## config.mk

```make
export PLATFORM = asap7
export DESIGN_NAME = serial_chunk_adder_flat
export DESIGN_NICKNAME = d
export VERILOG_FILES = /design/src/rtl/serial_chunk_adder_if.sv /design/src/rtl/serial_chunk_adder.sv /design/src/flat_wrapper.sv
export SDC_FILE = /design/constraint.sdc
export NUM_CORES = 1
export LEC_CHECK = 0
export BUFFER_PORTS_ARGS = -buffer_cell BUFx2_ASAP7_75t_R
export CAP_MARGIN = 0
export CORE_ASPECT_RATIO = 1.75
export CORE_MARGIN = 1
export CORE_UTILIZATION = 40
export CORNER = WC
export DETAILED_ROUTE_END_ITERATION = 6
export GPL_ROUTABILITY_DRIVEN = 0
export PLACE_DENSITY = 0.62
export SETUP_SLACK_MARGIN = 40.0
export SYNTH_ARGS = -nofsm -noshare
export SYNTH_HDL_FRONTEND = slang
export SYNTH_SLANG_ARGS = --single-unit
```

## constraint.sdc

```tcl
# times in ps, capacitances in fF
create_clock -name clk -period 913 [get_ports clk]
set_input_delay 45.65 -clock clk [delete_from_list [all_inputs] [get_ports clk]]
set_output_delay 45.65 -clock clk [all_outputs]
set_load 5 [all_outputs]
```

## src/rtl/serial_chunk_adder_if.sv

```systemverilog
// rtl/serial_chunk_adder_if.sv - start/operand/result bundle for serial_chunk_adder
interface serial_chunk_adder_if #(
  parameter int WIDTH = 16
) ();
  logic             start;
  logic [WIDTH-1:0] a;
  logic [WIDTH-1:0] b;
  logic             cin;
  logic             busy;
  logic             done;
  logic [WIDTH-1:0] s;
  logic             cout;
  logic             ovf;

  modport master (
    output start, a, b, cin,
    input  busy, done, s, cout, ovf
  );

  modport slave (
    input  start, a, b, cin,
    output busy, done, s, cout, ovf
  );
endinterface

```

## src/rtl/serial_chunk_adder.sv

```systemverilog
// rtl/serial_chunk_adder.sv - multi-cycle adder processing CHUNK bits per clock
module serial_chunk_adder #(
  parameter int WIDTH = 16,
  parameter int CHUNK = 4
) (
  input  logic                 clk,
  input  logic                 rst_n,
  serial_chunk_adder_if.slave  bus
);

  localparam int NCH   = WIDTH / CHUNK;
  localparam int IDX_W = (NCH > 1) ? $clog2(NCH) : 1;
  localparam logic [IDX_W-1:0] LAST_IDX = IDX_W'(NCH - 1);

  localparam logic [1:0] S_IDLE = 2'd0;
  localparam logic [1:0] S_ADD  = 2'd1;
  localparam logic [1:0] S_DONE = 2'd2;

  logic [1:0]       state_q, state_d;
  logic [IDX_W-1:0] idx_q, idx_d;
  logic             carry_q, carry_d;
  logic [WIDTH-1:0] a_q, a_d;
  logic [WIDTH-1:0] b_q, b_d;
  logic [WIDTH-1:0] s_q, s_d;
  logic             cout_q, cout_d;
  logic             ovf_q, ovf_d;

  logic [CHUNK-1:0] a_ch;
  logic [CHUNK-1:0] b_ch;
  logic [CHUNK:0]   ch_sum;
  logic             msb_cin;

  // Pick the operand chunk addressed by the current index
  always_comb begin
    a_ch = '0;
    b_ch = '0;
    for (int k = 0; k < NCH; k++) begin
      if (idx_q == IDX_W'(k)) begin
        a_ch = a_q[k*CHUNK +: CHUNK];
        b_ch = b_q[k*CHUNK +: CHUNK];
      end
    end
  end

  assign ch_sum = {1'b0, a_ch} + {1'b0, b_ch} + {{CHUNK{1'b0}}, carry_q};

  // Carry into the chunk's top bit, recovered from that bit's sum; on the
  // last chunk this is the carry into bit WIDTH-1.
  assign msb_cin = a_ch[CHUNK-1] ^ b_ch[CHUNK-1] ^ ch_sum[CHUNK-1];

  // Next-state logic: accept in IDLE/DONE, one chunk per cycle in ADD
  always_comb begin
    state_d = state_q;
    idx_d   = idx_q;
    carry_d = carry_q;
    a_d     = a_q;
    b_d     = b_q;
    s_d     = s_q;
    cout_d  = cout_q;
    ovf_d   = ovf_q;
    case (state_q)
      S_ADD: begin
        for (int k = 0; k < NCH; k++) begin
          if (idx_q == IDX_W'(k)) begin
            s_d[k*CHUNK +: CHUNK] = ch_sum[CHUNK-1:0];
          end
        end
        carry_d = ch_sum[CHUNK];
        if (idx_q == LAST_IDX) begin
          state_d = S_DONE;
          idx_d   = '0;
          cout_d  = ch_sum[CHUNK];
          ovf_d   = msb_cin ^ ch_sum[CHUNK];
        end else begin
          idx_d = idx_q + IDX_W'(1);
        end
      end
      default: begin
        // IDLE and DONE both accept a new request; start in ADD never reaches here
        if (bus.start) begin
          a_d     = bus.a;
          b_d     = bus.b;
          carry_d = bus.cin;
          idx_d   = '0;
          state_d = S_ADD;
        end else begin
          state_d = S_IDLE;
        end
      end
    endcase
  end

  // State registers with asynchronous clear
  always_ff @(posedge clk or negedge rst_n) begin
    if (!rst_n) begin
      state_q <= S_IDLE;
      idx_q   <= '0;
      carry_q <= 1'b0;
      a_q     <= '0;
      b_q     <= '0;
      s_q     <= '0;
      cout_q  <= 1'b0;
      ovf_q   <= 1'b0;
    end else begin
      state_q <= state_d;
      idx_q   <= idx_d;
      carry_q <= carry_d;
      a_q     <= a_d;
      b_q     <= b_d;
      s_q     <= s_d;
      cout_q  <= cout_d;
      ovf_q   <= ovf_d;
    end
  end

  assign bus.busy = (state_q == S_ADD);
  assign bus.done = (state_q == S_DONE);
  assign bus.s    = s_q;
  assign bus.cout = cout_q;
  assign bus.ovf  = ovf_q;

endmodule

```

## src/flat_wrapper.sv

```systemverilog
// flat-port wrapper written by rule: the top's interface ports become plain ports
module serial_chunk_adder_flat 
#(
  parameter int WIDTH = 16,
  parameter int CHUNK = 4
)
  (clk, rst_n, bus_start, bus_a, bus_b, bus_cin, bus_busy, bus_done, bus_s, bus_cout, bus_ovf);
  serial_chunk_adder_if #(.WIDTH(WIDTH)) bus_i ();
  input  logic clk;
  input  logic rst_n;
  input wire logic [$bits(bus_i.start)-1:0] bus_start;
  input wire logic [$bits(bus_i.a)-1:0] bus_a;
  input wire logic [$bits(bus_i.b)-1:0] bus_b;
  input wire logic [$bits(bus_i.cin)-1:0] bus_cin;
  output wire logic [$bits(bus_i.busy)-1:0] bus_busy;
  output wire logic [$bits(bus_i.done)-1:0] bus_done;
  output wire logic [$bits(bus_i.s)-1:0] bus_s;
  output wire logic [$bits(bus_i.cout)-1:0] bus_cout;
  output wire logic [$bits(bus_i.ovf)-1:0] bus_ovf;
  assign bus_i.start = bus_start;
  assign bus_i.a = bus_a;
  assign bus_i.b = bus_b;
  assign bus_i.cin = bus_cin;
  assign bus_busy = bus_i.busy;
  assign bus_done = bus_i.done;
  assign bus_s = bus_i.s;
  assign bus_cout = bus_i.cout;
  assign bus_ovf = bus_i.ovf;
  serial_chunk_adder #(.WIDTH(WIDTH), .CHUNK(CHUNK)) u_core (.clk(clk), .rst_n(rst_n), .bus(bus_i));
endmodule
```

==> out/metrics.csv, run 1 <==
stage,metric,value,unit
status,outcome,finished with violations,
status,failing checks,negative hold slack,
synthesis,#FFs+latches synth,55,
routing,wl on M2,255,microns
clock_network,CTS Buffer Depth,2,
timing,"Min Clock Period, post-route",751,ps
power_and_ir_drop,leakage power,429,nW
timing,post-route setup TNS,0,ps
routing,M4 Wirelength,41,microns
timing,Worst-Margin Slew,243,ps
timing,WHS,-2.06,ps
global_routing,largest net degree at the start of global routing,56,
synthesis,simple-gate share of the synthesized area,17.2,%
synthesis,"Seq/Total Area, Yosys",51.9,%
routing,via count,2666,
worst_hold_path,HP Class,in -> async,
clock_network,TritonCTS Buffers,5,
timing,Fmax,1.33,GHz
clock_network,H-tree Lvls,2,
worst_setup_path,Worst path max stage delay,187,ps
routing,routed wl M3,393,microns
timing,worst relative slew slack,24.2,%
finish,P&R area growth vs syn,28.3,%
clock_network,CTS tree,done,
floorplanning,Initial Util,41.3,%
synthesis,area share of the largest cell type after synthesis,51.9,%
global_routing,total gr overflow,0,
worst_setup_path,CP max-delay cell,DFFASRHQNx1,
floorplanning,area of the core,97.3,sq um
run,# Max-Cap Violations,0,
synthesis,"area leader, netlist",DFFASRHQNx1,
clock_network,CTS Sinks,55,
synthesis,Syn. warnings,1,
timing,# setup viols final,0,
clock_network,worst-skew pair later-pin latency,86,ps
global_routing,Tot GR Track Use,6.64,%
floorplanning,Ports,56,
synthesis,largest family of logic cells by synthesized area,compound AO/OA/AOI/OAI gates,
global_routing,vias in the first global route,2717,
timing,Hold Fails Final Rpt,5,
power_and_ir_drop,power per cell area,6990,nW/um^2
routing,initial drt markers,83,
routing,Pre-Repair DR Iteration Count,3,
timing,Max Slew Vio Count,0,
worst_setup_path,Max Fanout on Critical Path,21,
floorplanning,Die Y,15.3,microns
place,placed instance area,48.3,sq um
clock_network,root buf cell,BUFx4,
synthesis,adder-cell area share of the yosys netlist,2.18,%
worst_setup_path,CP required,971,ps
routing,Vias/cell,5.22,
place,dpl hpwl,566,microns
place,Port Buffers,55,
power_and_ir_drop,Max IR drop VDD,1.57,mV
synthesis,compound-cell area share of the yosys netlist,20.1,%
worst_setup_path,"Critical Path, Cell by Cell","INVx2, OAI21x1, AO21x1, FAx1, INVx1, MAJx2, MAJx2, FAx1, NAND2x1, OA21x2",
clock_network,number of post-CTS setup repair buffers,0,
worst_setup_path,Worst setup SP type,register,
clock_network,"Clk pin slew, worst setup/hold paths",44,ps
synthesis,Synth Cell Area,40.2,sq um
routing,WL/cell,1.41,microns
synthesis,XOR/XNOR share of the synthesized area,0.835,%
synthesis,Avg Inst Size Synth,0.145,sq um
finish,final instance area,51.6,sq um
finish,final core utilization,53.0,%
routing,Post-DRT Antenna Nets,0,
routing,total wire length,720,microns
synthesis,Syn Inst Count,278,
worst_setup_path,reg2reg setup slack,162,ps
timing,Clock Skews,6.21,ps
worst_setup_path,Setup crit end kind,register,
global_routing,global-route wire length before repair,1230,microns
worst_setup_path,path type of the worst setup path,reg -> reg,
power_and_ir_drop,"Power, Total",360,uW
timing,RSZ-0062 raised after global routing,false,
synthesis,top post-synthesis cells by area,"DFFASRHQNx1, AO21x1, NOR2x1, NAND2x1, INVx1",
timing,period utilization,82.2,%
finish,fraction of layout cells with a size suffix above 1,34.9,%
synthesis,post-synth cell types,26,
routing,DR DRC count,0,
floorplanning,die area,146,sq um
finish,antenna cells,0,
finish,nets@finish,453,
floorplanning,Die Wd,9.58,microns
floorplanning,Core Rows,48,
worst_setup_path,Worst EP arrival,809,ps
==> layout make-up <==
type | count | area, sq um
Clock buffer | 7 | 0.889
Clock inverter | 1 | 0.0729
Fill cell | 576 | 45.7
Inverter | 41 | 1.84
Multi-Input combinational cell | 167 | 16.2
Sequential cell | 55 | 20.8
Tap cell | 96 | 2.80
Tie cell | 55 | 2.41
Timing Repair Buffer | 89 | 6.52
==> cell usage after synthesis, drive strengths merged <==
library cell / n
DFFASRHQN: 55
AO21: 44
INV: 41
NOR2: 34
NAND2: 26
BUF: 14
OA21: 13
OA211: 12
OAI21: 8
OR2: 8
AND2: 6
OR3: 4
FA: 3
AOI21: 2
MAJ: 2
XNOR2: 2
AND3: 1
AO32: 1
AOI211: 1
TIEHI: 1
==> through the flow <==
step | instances | hold slack (ps) | setup WS [ps]
CTS | 511 | 0.476 | 163
finish | 511 | -2.06 | 162
global placement | 471 | 81.7 | 180
global route | 511 | 2.02 | 133
floorplan | 332 | 17.4 | 188
detailed placement | 471 | 82.0 | 171
==> worst max-delay path, delay by kind of cell (launching register included) <==
family,cells,cell delay (ps)
adders and majority gates,4,281
AOI/OAI and AO/OA,3,106
and+or+nand+nor,1,45
buffers and inverters,2,100
DFF,1,187
==> routing by layer <==
metal	part of all wire, %	up-vias	track usage, %
M7	0	-	0
M6	0	0	0
M5	4.0	0	2.29
M4	5.7	32	1.98
M3	55	93	14.8
M2	35	1452	13.1
M1	-	1089	-
==> cells by family after synthesis <==
family          count (synthesis)
compound gates                 81
xor+xnor                        2
fa+ha+maj                       5
buf+inv                        55
flops                          55
other cells                     1
simple gates                   79
==> cells in the final DEF (no fill, tap or decap), drive strengths merged <==
cell,n
BUF,96
DFFASRHQN,55
TIEHI,55
AO21,44
INV,42
NOR2,34
NAND2,26
OA21,13
OA211,12
OR2,8
OAI21,8
AND2,6
OR3,4
FA,3
MAJ,2
AOI21,2
XNOR2,2
AND3,1
AO32,1
AOI211,1
==> worst paths after layout <==
path,startpoint,endpoint,depth (start not counted)
max,u_core.idx_q[1],u_core.bus.s[15],10
min,rst_n,u_core.b_q[8],1
max reg2reg,u_core.idx_q[1],u_core.bus.s[15],10
min reg2reg,u_core.bus.s[10],u_core.bus.s[10],2
max in group asynchronous,rst_n,u_core.a_q[2],1
min in group clk,bus_b[4],u_core.b_q[4],3
==> state kept, by name, summed over array words and instances, names as in the netlist <==
register and count:
u_core.b_q 16, u_core.bus.s 16, u_core.a_q 16, u_core.carry_q 1
u_core.bus.ovf 1, u_core.state_q 2, u_core.bus.cout 1, u_core.idx_q 2
==> repair_timing <==
item,CTS,global route
endpoints found under the hold margin,32,0
gates resized for setup,0,0
hold buffers,32,0
setup endpoints to repair,0,0
==> power breakdown <==
part | internal [mW] | switching, mW | total, mW
Combinational | 0.0947 | 0.112 | 0.207
Clock | 0.0146 | 0.0170 | 0.0316
Sequential | 0.0981 | 0.0237 | 0.122
(Power assumes the default switching activity.)
==> inputs of run 2 (changes only) <==
Clock period 913 ps to 775 ps, I/O delays scaled along.
==> out/metrics.csv, run 2 (same netlist as run 1, synthesis figures left out) <==
stage,metric,value,unit
routing,Pre-Repair DR Iteration Count,2,
floorplanning,Die Wd,9.58,microns
power_and_ir_drop,power per cell area,8110,nW/um^2
timing,Max Slew Vio Count,0,
clock_network,TritonCTS Buffers,5,
floorplanning,Die Y,15.3,microns
clock_network,worst-skew pair later-pin latency,85,ps
timing,post-route setup TNS,0,ps
finish,fraction of layout cells with a size suffix above 1,35.1,%
finish,Multi-input gate area,16.2,sq um
timing,Clock Skews,5.93,ps
timing,WHS,3.63,ps
clock_network,"Clk pin slew, worst setup/hold paths",43,ps
timing,RSZ-0062 raised after global routing,false,
power_and_ir_drop,sequential share of power,33.7,%
place,placed instance area,48.4,sq um
clock_network,CTS tree,done,
global_routing,total gr overflow,0,
place,DP Worst Slack,79.3,ps
worst_setup_path,Setup crit end kind,register,
floorplanning,Ports,56,
finish,nets@finish,456,
place,Cells after DPL,473,
finish,"commonest cells after routing, fill and taps aside","BUFx2, DFFASRHQNx1, TIEHIx1, AO21x1, INVx1",
worst_hold_path,HP Class,in -> reg,
power_and_ir_drop,Pint,238,uW
finish,final instance area,51.4,sq um
finish,Non-Filler Instances,512,
power_and_ir_drop,Max IR drop VDD,2.27,mV
timing,worst relative slew slack,21.7,%
floorplanning,die area,146,sq um
clock_network,CTS Buffer Depth,2,
power_and_ir_drop,Sw Ratio,42.9,%
timing,final setup margin,77.4,ps
worst_setup_path,Worst setup SP type,register,
routing,via count,2695,
global_routing,Tot GR Track Use,6.82,%
routing,WL/cell,1.46,microns
worst_setup_path,path type of the worst setup path,reg -> reg,
timing,# setup viols final,0,
clock_network,H-tree Lvls,2,
clock_network,root buf cell,BUFx4,
worst_setup_path,Max Fanout on Critical Path,11,
power_and_ir_drop,leakage power,426,nW
clock_network,number of post-CTS setup repair buffers,0,
floorplanning,area of the core,97.3,sq um
worst_setup_path,Worst EP arrival,754,ps
timing,Worst-Margin Slew,251,ps
run,# Max-Cap Violations,0,
power_and_ir_drop,switching pwr,179,uW
routing,total wire length,746,microns
finish,Register Area,20.8,sq um
power_and_ir_drop,Clock Power Share,6.9,%
clock_network,CTS Sinks,55,
floorplanning,Core Rows,48,
timing,period utilization,90.0,%
finish,"most common cell after layout, fill and taps aside",BUFx2,
routing,Vias/cell,5.26,
global_routing,vias in the first global route,2805,
routing,DR DRC count,0,
timing,Fmax,1.43,GHz
global_routing,largest net degree at the start of global routing,56,
status,outcome,"complete, no violations",
place,Port Buffers,55,
timing,Hold Fails Final Rpt,0,
floorplanning,Initial Util,41.3,%
worst_setup_path,CP required,832,ps
global_routing,global-route wire length before repair,1260,microns
finish,P&R area growth vs syn,28.0,%
place,dpl hpwl,566,microns
finish,Filler Cells Inserted,570,
power_and_ir_drop,Comb pwr share,59.4,%
routing,Post-DRT Antenna Nets,0,
finish,antenna cells,0,
timing,"Min Clock Period, post-route",698,ps
routing,initial drt markers,35,
-- run 2: repair_timing --
action | 4_1_cts | 5_1_grt
hold endpoints to repair | 39 | 0
resized for setup | 0 | 0
hold buffers | 33 | 0
-- run 2: worst max-delay path, stage by stage (launching register included) --
cell and delay [ps]:
DFFASRHQNx1 151, INVx2 61, OAI21x1 23, AO21x1 42, FAx1 60, INVx1 25
MAJx2 50, MAJx2 48, FAx1 127, NAND2x1 44, OA21x2 38
-- run 2: through the flow --
stage	power, mW	util [%]
floorplan	0.354	-
global placement	0.388	49.8
detailed placement	0.390	49.8
CTS	0.420	52.9
global route	0.437	52.9
finish	0.417	52.9
-- run 2: layer usage --
metal	wire [microns]	track usage, %
M2	262	12.7
M3	403	15.5
M4	44	2.13
M5	35	2.58
M6	0	0
M7	0	0
-- run 2: area by class of cell --
type	count	share of cell area (%)
clock buffers	6	1.13
inverters	41	3.57
multi-input cells	167	31.5
flip-flops and latches	55	40.5
well taps	96	5.44
tie cells	55	4.68
repair buffers	92	13.2
-- run 2: power groups by stage --
| stage | Clock, mW | Combinational, mW | Sequential (mW) |
|---|---|---|---|
| floorplan | 0 | 0.216 | 0.138 |
| global placement | 0 | 0.245 | 0.143 |
| detailed placement | 0 | 0.247 | 0.143 |
| CTS | 0.0294 | 0.250 | 0.141 |
| global route | 0.0310 | 0.263 | 0.143 |
| finish | 0.0288 | 0.248 | 0.141 |
-- run 2: worst paths after layout --
check,cells after the start,end,slack (ps),startpoint
max reg2reg,10,u_core.bus.s[15],77,u_core.idx_q[1]
min in group asynchronous,2,u_core.b_q[8],16,rst_n
max in group asynchronous,2,u_core.bus.s[15],696,rst_n
min,3,u_core.idx_q[0],4,bus_start
max,10,u_core.bus.s[15],77,u_core.idx_q[1]
min reg2reg,2,u_core.bus.s[6],102,u_core.bus.s[6]
